[config.mk]
export PLATFORM = ihp-sg13g2
export DESIGN_NAME = bram_arbiter
export DESIGN_NICKNAME = d
export VERILOG_FILES = /design/src/rtl/bram_arbiter.sv
export SDC_FILE = /design/constraint.sdc
export NUM_CORES = 1
export LEC_CHECK = 0
export CAP_MARGIN = 20
export CORE_MARGIN = 20
export CORE_UTILIZATION = 45
export CTS_BUF_LIST = sg13g2_buf_8
export DETAILED_ROUTE_END_ITERATION = 8
export DONT_BUFFER_PORTS = 1
export PLACE_DENSITY = 0.62
export SETUP_SLACK_MARGIN = 0.1
export SYNTH_ARGS = -nofsm -noshare
export SYNTH_HDL_FRONTEND = slang
export SYNTH_SLANG_ARGS = --single-unit
[constraint.sdc]
create_clock -name clk -period 2.5 [get_ports clk]
set_clock_uncertainty 0.05 [all_clocks]
set_input_delay 0.125 -clock clk [delete_from_list [all_inputs] [get_ports clk]]
set_output_delay 0.125 -clock clk [all_outputs]
set_load 0.05 [all_outputs]
[src/rtl/bram_arbiter.sv]
// Two-port round-robin arbiter (CPU read/write, video read-only) in front of one block RAM.
// Ack arrives two cycles after the granting edge; a waiting port simply holds req until IDLE.
module bram_arbiter #(
    parameter logic [15:0] MEM_TOP = 16'hEFFF
) (
    input  logic        clk,
    input  logic        rst_n,
    input  logic        a_req,
    input  logic        a_we,
    input  logic [15:0] a_addr,
    input  logic [15:0] a_wdata,
    output logic        a_ack,
    output logic        a_err,
    output logic [15:0] a_rdata,
    input  logic        b_req,
    input  logic [15:0] b_addr,
    output logic        b_ack,
    output logic [15:0] b_rdata,
    output logic [15:0] mem_addr,
    output logic        mem_cs_n,
    output logic        mem_wr_n,
    output logic        mem_rd_n,
    output logic [15:0] mem_wdata,
    input  logic [15:0] mem_rdata
);

    typedef enum logic [1:0] {
        IDLE   = 2'd0,
        ACCESS = 2'd1,
        WAIT   = 2'd2
    } state_t;

    state_t      state;
    logic        last_b;
    logic        gnt_b;
    logic        lat_we;
    logic        lat_oor;

    logic        a_elig;
    logic        b_elig;
    logic        pick_b;
    logic [15:0] sel_addr;
    logic        sel_we;
    logic        sel_oor;
    logic [15:0] resp_dat;

    // A port that is being acked this cycle is not eligible, which is what
    // makes a continuously requesting pair alternate instead of double-granting.
    assign a_elig   = a_req & ~a_ack;
    assign b_elig   = b_req & ~b_ack;
    assign pick_b   = b_elig & (~a_elig | ~last_b);
    assign sel_addr = pick_b ? b_addr : a_addr;
    assign sel_we   = ~pick_b & a_we;
    assign sel_oor  = (sel_addr > MEM_TOP);
    assign resp_dat = (lat_we | lat_oor) ? 16'h0000 : mem_rdata;

    always_ff @(posedge clk or negedge rst_n) begin
        if (!rst_n) begin
            state     <= IDLE;
            last_b    <= 1'b1;
            gnt_b     <= 1'b0;
            lat_we    <= 1'b0;
            lat_oor   <= 1'b0;
            mem_addr  <= 16'h0000;
            mem_wdata <= 16'h0000;
            mem_cs_n  <= 1'b1;
            mem_wr_n  <= 1'b1;
            mem_rd_n  <= 1'b1;
            a_ack     <= 1'b0;
            b_ack     <= 1'b0;
            a_err     <= 1'b0;
            a_rdata   <= 16'h0000;
            b_rdata   <= 16'h0000;
        end else begin
            a_ack <= 1'b0;
            b_ack <= 1'b0;
            a_err <= 1'b0;
            case (state)
                IDLE: begin
                    if (a_elig | b_elig) begin
                        gnt_b    <= pick_b;
                        last_b   <= pick_b;
                        mem_addr <= sel_addr;
                        if (!pick_b) begin
                            mem_wdata <= a_wdata;
                        end
                        lat_we   <= sel_we;
                        lat_oor  <= sel_oor;
                        // Strobes are set here so they are registered and live only in ACCESS.
                        mem_cs_n <= sel_oor;
                        mem_wr_n <= sel_oor | ~sel_we;
                        mem_rd_n <= sel_oor | sel_we;
                        state    <= ACCESS;
                    end
                end
                ACCESS: begin
                    mem_cs_n <= 1'b1;
                    mem_wr_n <= 1'b1;
                    mem_rd_n <= 1'b1;
                    state    <= WAIT;
                end
                WAIT: begin
                    if (gnt_b) begin
                        b_ack   <= 1'b1;
                        b_rdata <= resp_dat;
                    end else begin
                        a_ack   <= 1'b1;
                        a_rdata <= resp_dat;
                        a_err   <= lat_oor;
                    end
                    state <= IDLE;
                end
                default: begin
                    mem_cs_n <= 1'b1;
                    mem_wr_n <= 1'b1;
                    mem_rd_n <= 1'b1;
                    state    <= IDLE;
                end
            endcase
        end
    end

endmodule

* Word-level counts from Yosys, hierarchy flattened
Index checks and enable logic that the tools add are counted.
Storage, ports and cells: memories kept 0, output and inout bits 70, word-level logic and storage cells 58, input port bits 69, bits in writable memories 0, register bits 76, bits in latches 0, ROM bits 0
Operators by class: multiply operators 0, reduce and logical (&&, ||, !) cells 6, $lt $le $gt $ge 1, bitwise logic cells 17, add/sub/neg operators 0, divide/modulo/power cells 0, equal/unequal tests 3, shift operators 0, mux-type cells 16
Operators by type and width (number):
- $mux 16 | 2
- $gt 16x16->1 const B | 1
- $mux 1 | 9
- $not 1->1 | 8
- $reduce_and 2->1 | 4
- $pmux 1 s2 | 3
- $or 1x1->1 | 5
- $and 1x1->1 | 4
- $pmux 2 s2 | 1
- $reduce_and 3->1 | 1
- $eq 2x1->1 const B | 1
- $eq 2x2->1 const B | 1
- $logic_not 2->1 | 1
- $mux 2 | 1
- $ne 2x2->1 const B | 1

* Logic depth before layout (Yosys ltp)
Gate-level depths: netlist of run 1.
depth after elaboration 11, depth in mapped cells 6, gate-level depth less buffers 5

* Worst setup path before layout of run 1
Ideal clock, no wire load.
kind register to register, start point register b_ack, end point register mem_wdata[10], clock period less this slack 1377 ps, setup slack 1123 ps, library setup time 124 ps, data required time 2326 ps, path buffers 1, arrival 1202 ps, cell stages (with the launch flop) 6, cells stage by stage dfrbpq_1 > nand2b_2 > a21o_1 > nor3_2 > buf_8 > mux2_2
On the way: longest elaborated chain between the ends 5, elaborated cells between the ends (all ways) 6, classes of those cells bitwise (5); reduce/logical (1)
Ends and longest elaborated chain:
- from (decl) | line 17 | output logic b_ack,
- from (signal assigned) | line 70 | b_ack <= 1'b0;
- from (signal assigned) | line 76 | b_ack <= 1'b0;
- from (signal assigned) | line 104 | b_ack <= 1'b1;
- $not 1->1 * | line 50 | assign b_elig = b_req & ~b_ack;
- $and 1x1->1 * | line 50
- $and 1x1->1 | line 51 | assign pick_b = b_elig & (~a_elig | ~last_b);
- $not 1->1
- $reduce_and 3->1 (no source line) *
- to (signal assigned) | line 85 | mem_wdata <= a_wdata;
- to (decl) | line 23 | output logic [15:0] mem_wdata,
Every way passes the cells marked *; elsewhere a longest branch is shown, timed or not. A chain may end at the register's enable or synchronous reset.

* Worst setup path after layout of run 1
start point register b_ack, end point register mem_addr[1]
On the way: longest elaborated chain between the ends 4, elaborated cells between the ends (all ways) 6, classes of those cells mux (1); bitwise (4); reduce/logical (1)
Ends and longest elaborated chain:
- $not 1->1 * | line 50
- $and 1x1->1 * | line 50
- $and 1x1->1 or $or 1x1->1 (tied branches) | line 51, 80
- $mux 16 or $reduce_and 2->1 (tied branches)
- to (signal assigned) | line 83 | mem_addr <= sel_addr;
- to (decl) | line 19 | output logic [15:0] mem_addr,
Marked as above.

==> metrics.md, run 1 <==
| Metric | Value |
|---|---|
| Status | complete, but fails checks |
| Failing checks | negative hold slack, max-fanout violations |
| Clock root buffer | buf_8 |
| Maximum buffer depth of the clock tree | 2 |
| Synth-to-layout area growth | 17.8% |
| Vias in the first global route | 2185 |
| Clock transition at the registers of the reported paths | 0.03 ns |
| Final Util | 0.552 |
| Clock latency on the worst-skew pair | 0.23 ns |
| Max_slew headroom | 0.886 |
| Metal3 routed WL | 5.56 mm |
| CTS sink cnt | 76 |
| Fin. Hold Viols | 44 |
| Metal2 Wirelength | 6.07 mm |
| Reg2reg setup slack | 0.90 ns |
| Diodes inserted | 0 |
| Cell taking the most area after synthesis | dfrbpq_1 |
| P per Cell Area | 751 nW/µm² |
| Total clock buffers created by CTS | 17 |
| First-pass GRT wire length | 16.9 mm |
| Tap cells | 0 |
| Syn Nets | 327 |
| Die Span X | 154 µm |
| Fin area | 6860 µm² |
| Pre-CTS WS | 0.874 ns |
| CP Max Fanout | 8 |
| WL final | 11.7 mm |
| DP Wirelength | 8.38 mm |
| Register bit total from synthesis | 76 |
| Setup CP Type | reg2reg |
| Hold_ws | -0.0368 ns |
| Starting DRT DRC Count | 90 |
| Synth area leaders | dfrbpq_1 64%, mux2_1 12%, nand2_1 6.2%, o21ai_1 5.6%, mux2_2 5.5% |
| Max Cap Viol | 0 |
| # rows | 29 |
| Library cells used by synthesis | 22 |
| Final nets | 391 |
| Synth Area per Inst | 22.6 µm² |
| Synthesized area | 5820 µm² |
| Final setup fails | 0 |
| Min setup slack post-route | 0.904 ns |
| Layout cell share with drive strength beyond 1 | 0.111 |
| CTS Hold Buffers Added | 36 |
| IO Port Bufs | 0 |
| Post-synth top area share | 0.640 |
| Vias/cell | 6.26 |
| Final slew viol count | 0 |
| Final TNS setup | 0 ns |
| Most frequent cells in the layout | 76 x dfrbpq_1, 50 x nand2_1, 37 x mux2_1, 36 x o21ai_1, 36 x dlygate4sd3_1 |
| Ports | 139 |
| Post-route DRC | 0 |
| Cell Count, Final, Fillers Out | 324 |
| Core ar. | 12400 µm² |
| GPL Wtd Cong | 0.594 |
| Initial core utilization | 0.469 |
| Total track usage | 0.0678 |
| GRT Residual Overflow | 0 |
| Max-fanout violation count | 1 |
| Critical Path End Type | flop |
| Die footprint | 23600 µm² |
| Achievable Freq | 627 MHz |
| Die H | 154 µm |
| Unrepaired setup endpoints after global routing | false |
| Drt pass-1 iters | 4 |
| Tot Pwr | 5.15 mW |
| Initial antenna violation count | 0 |
| Warnings, synthesis | 1 |
| Crit path DAT | 1.65 ns |
| Metal4 wire length | 85 µm |
| Routed WL per cell | 36.1 µm |
| Post-synthesis sequential area ratio | 0.640 |
| Minimum clock period after layout | 1.60 ns |
| Dpl cells | 263 |
| CTS tree | done |
| H-tree depth | 4 |
| Number of gates resized after CTS | 0 |
| Most common cell after layout, fill and taps aside | dfrbpq_1 |
| Worst slew pin tran | 0.287 ns |
| Post-CTS Setup Inserts | 0 |
| Vias after detailed routing | 2027 |
| Post-route ant nets | 0 |
| Hold crit path type | in2async |
| Peak supply drop | 5.04 mV |
| Req. time, crit path | 2.56 ns |
| Post-Synthesis Cells | 258 |
| Largest net degree at the start of global routing | 48 |
| Placed inst area | 5820 µm² |
| Leak | 402 nW |
| CP startpoint kind | flop |
| Fin crit share | 0.638 |
[synthesized netlist by cell type]
| master | count |
|---|---|
| a21o_1 | 3 |
| a21oi_1 | 2 |
| and2_1 | 2 |
| and4_1 | 1 |
| buf_1 | 8 |
| buf_2 | 3 |
| buf_8 | 2 |
| dfrbpq_1 | 76 |
| inv_1 | 8 |
| mux2_1 | 37 |
| mux2_2 | 16 |
| nand2_1 | 50 |
| nand2b_1 | 4 |
| nand2b_2 | 1 |
| nand3b_1 | 2 |
| nand4_1 | 1 |
| nor2_1 | 1 |
| nor2b_1 | 2 |
| nor2b_2 | 1 |
| nor3_1 | 1 |
| nor3_2 | 1 |
| o21ai_1 | 36 |
[layout make-up]
type / count / area (µm²)
clock buffer: 17 / 401
clock inverter: 4 / 21.8
fill: 626 / 5560
inverter: 8 / 43.5
multi-input combinational: 161 / 1920
sequential: 76 / 3720
timing repair buffer: 58 / 748
[per-layer routing]
| metal | vias up | track usage | share of wire |
|---|---|---|---|
| Metal1 | 1070 | - | - |
| Metal2 | 939 | 0.159 | 0.52 |
| Metal3 | 18 | 0.116 | 0.47 |
| Metal4 | 0 | 0 | 0.0073 |
| Metal5 | - | 0 | 0 |
[worst max-delay path: stages, from the launching register on]
cell      delay [ns]
dfrbpq_1        0.29
nand2b_2        0.18
a21oi_1         0.11
nand2b_1        0.13
inv_1           0.07
buf_1           0.19
buf_1           0.25
mux2_1          0.20
[power breakdown]
| part | internal [mW] | switching [mW] |
|---|---|---|
| clock | 0.498 | 0.310 |
| sequential | 2.42 | 1.05 |
| combinational | 0.482 | 0.389 |
| total | 3.40 | 1.75 |
[cell families after synthesis]
group                  after synthesis  synth area share
DFF                                 76             0.640
buffers and inverters               21            0.0302
muxes                               53             0.170
AOI/OAI and AO/OA                   41            0.0658
and+or+nand+nor                     67            0.0939
[final timing paths]
check                                     start                   endpoint  depth (start not counted)
hold reg to reg            state[1]$_DFFE_PN0P_       state[1]$_DFFE_PN0P_                          1
min in group clk                           a_we       mem_wr_n$_DFFE_PN1P_                          2
hold / removal                            rst_n    mem_addr[2]$_DFFE_PN0P_                          0
max in group asynchronous                 rst_n  mem_wdata[12]$_DFFE_PN0P_                          3
setup / recovery                b_ack$_DFF_PN0_    mem_addr[1]$_DFFE_PN0P_                          7
setup reg to reg                b_ack$_DFF_PN0_    mem_addr[1]$_DFFE_PN0P_                          7
[state kept, by name (all words and copies together), names as in the netlist]
| name | cells |
|---|---|
| a_rdata | 16 |
| b_rdata | 16 |
| mem_addr | 16 |
| mem_wdata | 16 |
| state | 2 |
| a_ack | 1 |
| a_err | 1 |
| b_ack | 1 |
| gnt_b | 1 |
| last_b | 1 |
| lat_oor | 1 |
| lat_we | 1 |
| mem_cs_n | 1 |
| mem_rd_n | 1 |
| mem_wr_n | 1 |
Power figures use the tool's default switching activity.
==> inputs of run 2 (changes only) <==
--- a/config.mk
+++ b/config.mk
@@ -5,13 +5,14 @@
 export SDC_FILE = /design/constraint.sdc
 export NUM_CORES = 1
 export LEC_CHECK = 0
+export ABC_AREA = 1
 export CAP_MARGIN = 20
 export CORE_MARGIN = 20
 export CORE_UTILIZATION = 45
 export CTS_BUF_LIST = sg13g2_buf_8
 export DETAILED_ROUTE_END_ITERATION = 8
 export DONT_BUFFER_PORTS = 1
-export PLACE_DENSITY = 0.62
+export PLACE_DENSITY = 0.64
 export SETUP_SLACK_MARGIN = 0.1
 export SYNTH_ARGS = -nofsm -noshare
 export SYNTH_HDL_FRONTEND = slang
==> constraint.sdc (replaced) <==
create_clock -name clk -period 1.35 [get_ports clk]
set_clock_uncertainty 0.05 [all_clocks]
set_input_delay 0.0675 -clock clk [delete_from_list [all_inputs] [get_ports clk]]
set_output_delay 0.0675 -clock clk [all_outputs]
set_load 0.05 [all_outputs]
==> run 2 against run 1 <==
Against the previous run: the flow still finishes with violations (negative hold slack, max-fanout violations); critical path depth stayed put; hold slack got worse by 0.066 ns; clock power rose by 85%; non-clock buffer count rose by 22; cell count grew 9.9%; clock-buffer cell count stayed put; sequential share of layout area decreased by 2.8 points; area after synthesis increased by 0.44%; routed wire length grew 5.7%; critical path type unchanged.
==> metrics.md, run 2 <==
| Metric | Value |
|---|---|
| Max Cap Viol | 0 |
| H-tree depth | 4 |
| Ports | 139 |
| Fin area | 7220 µm² |
| Die H | 154 µm |
| Synthesized area | 5840 µm² |
| IO Port Bufs | 0 |
| Vias/cell | 6.03 |
| Warnings, synthesis | 1 |
| CP startpoint kind | flop |
| Syn Nets | 336 |
| Initial core utilization | 0.469 |
| Area of the multi-input gates | 1800 µm² |
| Setup CP Type | reg2reg |
| GPL Wtd Cong | 0.566 |
| Share of power burned in registers | 0.661 |
| Core ar. | 12500 µm² |
| WL final | 12.4 mm |
| Minimum clock period after layout | 1.19 ns |
| Most common cell after layout, fill and taps aside | dfrbpq_1 |
| Clk pwr share | 0.154 |
| Clock transition at the registers of the reported paths | 0.03 ns |
| Post-route ant nets | 0 |
| Filler Cell Count | 596 |
| CTS sink cnt | 76 |
| Die footprint | 23700 µm² |
| CP Max Fanout | 8 |
| Comb power frac | 0.185 |
| Req. time, crit path | 1.40 ns |
| Internal | 6.39 mW |
| Top-count cell post-synth | dfrbpq_1 |
| Total track usage | 0.0712 |
| Register bit total from synthesis | 76 |
| Tap cells | 0 |
| DP Wirelength | 8.63 mm |
| Status | complete, but fails checks |
| Storage cell area | 3720 µm² |
| Failing checks | negative hold slack, max-fanout violations |
| Synth Area per Inst | 21.9 µm² |
| Starting DRT DRC Count | 112 |
| Library cells used by synthesis | 23 |
| Max_slew headroom | 0.883 |
| Largest net degree at the start of global routing | 77 |
| # rows | 29 |
| Leak | 393 nW |
| Total clock buffers created by CTS | 17 |
| CTS tree | done |
| Cell taking the most area after synthesis | dfrbpq_1 |
| R2R cell count | 7 |
| Synth Flop Type | dfrbpq_1 |
| Hold_ws | -0.102 ns |
| Final setup fails | 0 |
| Diodes inserted | 0 |
| Routed WL per cell | 34.8 µm |
| Post-Synthesis Cells | 267 |
| Die Span X | 154 µm |
| Clock root buffer | buf_8 |
| Fin crit share | 0.884 |
| Maximum buffer depth of the clock tree | 2 |
| Placed inst area | 5830 µm² |
| Most frequent cells in the layout | 76 x dfrbpq_1, 58 x dlygate4sd3_1, 48 x mux2_1, 44 x nand2_1, 21 x inv_1 |
| Post-route DRC | 0 |
| Top cells by count, synth | 76 x dfrbpq_1, 48 x mux2_1, 44 x nand2_1, 17 x inv_1 |
| Clock latency on the worst-skew pair | 0.22 ns |
| Post-synthesis sequential area ratio | 0.637 |
| P per Cell Area | 1350 nW/µm² |
| Max-fanout violation count | 1 |
| Final nets | 423 |
| Final slew viol count | 0 |
| Pre-CTS WS | 0.103 ns |
| Final TNS setup | 0 ns |
| Vias after detailed routing | 2147 |
| Worst slew pin tran | 0.293 ns |
| Fin. Hold Viols | 76 |
| Achievable Freq | 838 MHz |
| Post-synth top area share | 0.637 |
| Peak supply drop | 21.7 mV |
| Unrepaired setup endpoints after global routing | true |
| Tot Pwr | 9.73 mW |
| Crit path DAT | 1.24 ns |
| Sw Pwr | 3.34 mW |
| Synth-to-layout area growth | 23.6% |
| Layout cell share with drive strength beyond 1 | 0.104 |
| Initial antenna violation count | 0 |
| Sw frac | 0.343 |
| Synth area leaders | dfrbpq_1 64%, mux2_1 15%, nand2_1 5.5%, nand3_1 2.5%, nor2b_1 2.5% |
| Min setup slack post-route | 0.156 ns |
| Vias in the first global route | 2307 |
| Drt pass-1 iters | 4 |
| Critical Path End Type | flop |
| First-pass GRT wire length | 18.0 mm |
| Hold crit path type | in2async |
| GRT Residual Overflow | 0 |
run 2: cell types whose count changed in the layout (fill, tap and decap cells not counted), moves of 9 or more:
| cell | change |
|---|---|
| nor2b_1 | +14 |
| inv_1 | +9 |
| buf_1 | -11 |
| mux2_1 | +11 |
| o21ai_1 | -27 |
| dlygate4sd3_1 | +22 |
| mux2_2 | -16 |
| nand3_1 | +16 |
run 2: area by class of cell:
type,count,area share
Clock inverter,4,0.00301
Sequential cell,76,0.515
Clock buffer,17,0.0555
Inverter,21,0.0168
Timing Repair Buffer,80,0.160
Multi-Input combinational cell,158,0.250
run 2: power groups by stage:
stage               clock network, mW  registers [mW]  logic (mW)
floorplan                           0            6.26        1.44
global placement                    0            6.49        1.61
detailed placement                  0            6.47        1.67
CTS                              1.54            6.47        1.75
global route                     1.62            6.54        1.97
finish                           1.50            6.44        1.80
run 2: cells by family after synthesis:
logic type	Yosys count	share of synthesized area
buffers and inverters	33	0.0543
multiplexers	48	0.149
AND/OR/NAND/NOR	93	0.132
AO/OA/AOI/OAI	17	0.0273
flip-flops	76	0.637
run 2: per-layer routing:
layer | up-vias | global-route usage | share of wire | wire length (µm)
Metal5 | - | 0 | 0 | 0
Metal4 | 0 | 0.00232 | 0.017 | 210
Metal3 | 37 | 0.107 | 0.43 | 5340
Metal2 | 990 | 0.185 | 0.55 | 6820
Metal1 | 1120 | - | - | -
run 2: metrics by stage:
step | utilization | hold slack (ns) | cells
after global routing | 0.579 | -0.104 | 356
final | 0.579 | -0.102 | 356
after detailed placement | 0.467 | 0.138 | 276
after floorplan | - | 0.115 | 267
after global placement | 0.467 | 0.135 | 275
after CTS | 0.575 | -0.0875 | 353
run 2: worst paths after layout:
path	from	endpoint	slack [ns]
max in group asynchronous	rst_n	b_rdata[4]$_DFFE_PN0P_	1.31
setup / recovery	b_ack$_DFF_PN0_	mem_wdata[15]$_DFFE_PN0P_	0.16
setup reg to reg	b_ack$_DFF_PN0_	mem_wdata[15]$_DFFE_PN0P_	0.16
hold reg to reg	state[1]$_DFFE_PN0P_	state[1]$_DFFE_PN0P_	0.20
min in group clk	mem_rdata[6]	b_rdata[6]$_DFFE_PN0P_	0.02
hold / removal	rst_n	mem_addr[7]$_DFFE_PN0P_	-0.10
run 2: critical path, cell delays in order (launching register included):
cell      delay, ns
dfrbpq_1       0.19
o21ai_1        0.13
nand3_1        0.12
buf_1          0.10
nor2_2         0.08
buf_8          0.11
buf_4          0.12
mux2_1         0.17
run 2: timing repair:
action | 4_1_cts | 5_1_grt
setup buffers | 0 | 1
setup endpoints to repair | 1 | 13
pin swaps | 0 | 1
hold buffers | 56 | 2
resized for setup | 1 | 4
hold endpoints to repair | 134 | 79
==> inputs of run 3 (changes only) <==
--- a/config.mk
+++ b/config.mk
@@ -6,13 +6,12 @@
 export NUM_CORES = 1
 export LEC_CHECK = 0
 export ABC_AREA = 1
-export CAP_MARGIN = 20
 export CORE_MARGIN = 20
-export CORE_UTILIZATION = 45
+export CORE_UTILIZATION = 55
 export CTS_BUF_LIST = sg13g2_buf_8
 export DETAILED_ROUTE_END_ITERATION = 8
 export DONT_BUFFER_PORTS = 1
-export PLACE_DENSITY = 0.64
+export PLACE_DENSITY = 0.73
 export SETUP_SLACK_MARGIN = 0.1
 export SYNTH_ARGS = -nofsm -noshare
 export SYNTH_HDL_FRONTEND = slang
==> constraint.sdc (replaced) <==
create_clock -name clk -period 1.15 [get_ports clk]
set_clock_uncertainty 0.05 [all_clocks]
set_input_delay 0.0575 -clock clk [delete_from_list [all_inputs] [get_ports clk]]
set_output_delay 0.0575 -clock clk [all_outputs]
set_load 0.05 [all_outputs]
==> run 3 against run 2 <==
Against the previous run: the run ends with negative hold slack, max-fanout violations, negative setup slack unresolved; clock-buffer cell count unchanged; maximum frequency shrank 0.37%; via count grew 8.3%; largest power group unchanged; cell area up 8.0%; critical endpoint is now mem_rd_n$_DFFE_PN1P_; largest cell class unchanged; register-to-register slack worse by 0.20 ns; non-clock buffer count rose by 26.
==> metrics.md, run 3 (same netlist as run 2, synthesis figures left out) <==
| Metric | Value |
|---|---|
| Status | complete, but fails checks |
| Failing checks | negative hold slack, max-fanout violations, negative setup slack |
| Critical path's top delay family | simple AND/OR/NAND/NOR gates |
| CTS Hold Buffers Added | 61 |
| GPL Wtd Cong | 0.542 |
| Hold_ws | -0.115 ns |
| Max-fanout violation count | 1 |
| Largest net degree at the start of global routing | 77 |
| Die Span X | 143 µm |
| Metal3 routed WL | 5.27 mm |
| IO Port Bufs | 0 |
| Starting DRT DRC Count | 239 |
| Die footprint | 20500 µm² |
| Minimum clock period after layout | 1.20 ns |
| CP max stage cell | dfrbpq_2 |
| Critical Path End Type | flop |
| Clock root buffer | buf_8 |
| Maximum buffer depth of the clock tree | 2 |
| Max_slew headroom | 0.891 |
| Final slew viol count | 0 |
| Tap cells | 0 |
| R2R cell count | 12 |
| Diodes inserted | 0 |
| Crit path DAT | 1.25 ns |
| Vias after detailed routing | 2325 |
| Most common cell after layout, fill and taps aside | dfrbpq_1 |
| Min setup slack post-route | -0.0482 ns |
| DP Wirelength | 8.64 mm |
| First-pass GRT wire length | 18.0 mm |
| CTS tree | done |
| Peak supply drop | 41.2 mV |
| GRT Residual Overflow | 0 |
| Leak | 226 nW |
| Reg2reg setup slack | -0.05 ns |
| Req. time, crit path | 1.20 ns |
| Most frequent cells in the layout | 74 x dfrbpq_1, 61 x dlygate4sd3_1, 48 x mux2_1, 38 x nand2_1, 30 x inv_1 |
| Final TNS setup | -0.225 ns |
| Drt pass-1 iters | 4 |
| Routed WL per cell | 33.0 µm |
| Unrepaired setup endpoints after global routing | true |
| WL final | 12.9 mm |
| Core ar. | 10100 µm² |
| Vias/cell | 5.93 |
| Clock transition at the registers of the reported paths | 0.03 ns |
| Placed inst area | 5920 µm² |
| H-tree depth | 4 |
| P per Cell Area | 1550 nW/µm² |
| Worst slew pin tran | 0.275 ns |
| Ports | 139 |
| Initial core utilization | 0.579 |
| Post-route ant nets | 0 |
| Metal4 wire length | 427 µm |
| Final nets | 449 |
| CP dominant cell by count | nand2_1 |
| Vias in the first global route | 2365 |
| Reg2reg start | a_ack$_DFF_PN0_ |
| Clock latency on the worst-skew pair | 0.22 ns |
| Total track usage | 0.0834 |
| Die H | 143 µm |
| Total clock buffers created by CTS | 17 |
| Max incr delay on CP | 0.19 ns |
| # rows | 26 |
| CP startpoint kind | flop |
| Metal2 Wirelength | 7.25 mm |
| Fin area | 7800 µm² |
| Final setup fails | 12 |
| RR Endpoint | mem_rd_n$_DFFE_PN1P_ |
| Setup CP Type | reg2reg |
| Hold crit path type | in2async |
| Initial antenna violation count | 0 |
| Fin crit share | 1.04 |
| Achievable Freq | 835 MHz |
| Post-route DRC | 0 |
| CP Max Fanout | 5 |
| Layout cell share with drive strength beyond 1 | 0.166 |
| CTS sink cnt | 76 |
| Worst-path cell chain | inv_2, buf_2, nand3_1, nand2_2, buf_8, buf_16, nand2_1, nand2_1, nor2_2, nand2_2, nand3_1, nand2_1 |
| Max Cap Viol | 0 |
| Synth-to-layout area growth | 33.4% |
| Fin. Hold Viols | 76 |
| Buf/Inv on CP | 4 |
-- run 3: how the worst max path moves through the flow --
stage / start / end / slack [ns] / cells after the start
finish: a_ack$_DFF_PN0_ / mem_rd_n$_DFFE_PN1P_ / -0.05 / 12
CTS: a_ack$_DFF_PN0_ / mem_wdata[15]$_DFFE_PN0P_ / 0.02 / 8
global placement: a_ack$_DFF_PN0_ / mem_rd_n$_DFFE_PN1P_ / 0.05 / 9
floorplan: b_ack$_DFF_PN0_ / mem_wdata[10]$_DFFE_PN0P_ / 0.005 / 7
detailed placement: b_ack$_DFF_PN0_ / mem_rd_n$_DFFE_PN1P_ / -0.04 / 7
global route: a_ack$_DFF_PN0_ / mem_rd_n$_DFFE_PN1P_ / -0.11 / 12
-- run 3: layout make-up --
type / instances / area, µm²
multi-input combinational: 158 / 1850
clock buffer: 17 / 401
sequential: 76 / 3730
timing repair buffer: 106 / 1610
fill: 350 / 2300
clock inverter: 14 / 76.2
inverter: 21 / 134
-- run 3: worst register-to-register path, stage delays in order (launching register included) --
cell and delay, ns:
dfrbpq_2 0.19, inv_2 0.03, buf_2 0.07, nand3_1 0.07, nand2_2 0.08, buf_8 0.10, buf_16 0.07, nand2_1 0.04
nand2_1 0.11, nor2_2 0.08, nand2_2 0.09, nand3_1 0.06, nand2_1 0.04
-- run 3: report_power, final --
| group | switching, mW | internal (mW) |
|---|---|---|
| Sequential | 2.25 | 5.31 |
| Combinational | 1.16 | 1.57 |
| Clock | 0.712 | 1.11 |
-- run 3: what timing repair did --
item / 4_1_cts / 5_1_grt
setup buffers: 8 / 12
endpoints found under the setup margin: 34 / 49
pin swaps: 5 / 5
resized for setup: 12 / 26
endpoints found under the hold margin: 140 / 76
cloned: 0 / 0
-- run 3: through the flow --
stage               hold slack, ns  utilization  worst slack, ns  instances  power, mW
finish                      -0.115        0.772          -0.0482        392       12.1
global route                -0.116        0.772           -0.112        392       12.6
CTS                         -0.103        0.743           0.0206        380       11.7
detailed placement           0.129        0.587          -0.0351        280       9.64
global placement             0.126        0.587           0.0546        280       9.57
floorplan                    0.105            -          0.00494        267       9.05
-- run 3: routing by layer --
| metal | vias to the layer above | track usage | share of wire |
|---|---|---|---|
| Metal4 | 0 | 0.00139 | 0.033 |
| Metal3 | 60 | 0.121 | 0.41 |
| Metal2 | 1082 | 0.224 | 0.56 |
| Metal1 | 1183 | - | - |
| Metal5 | - | 0 | 0 |
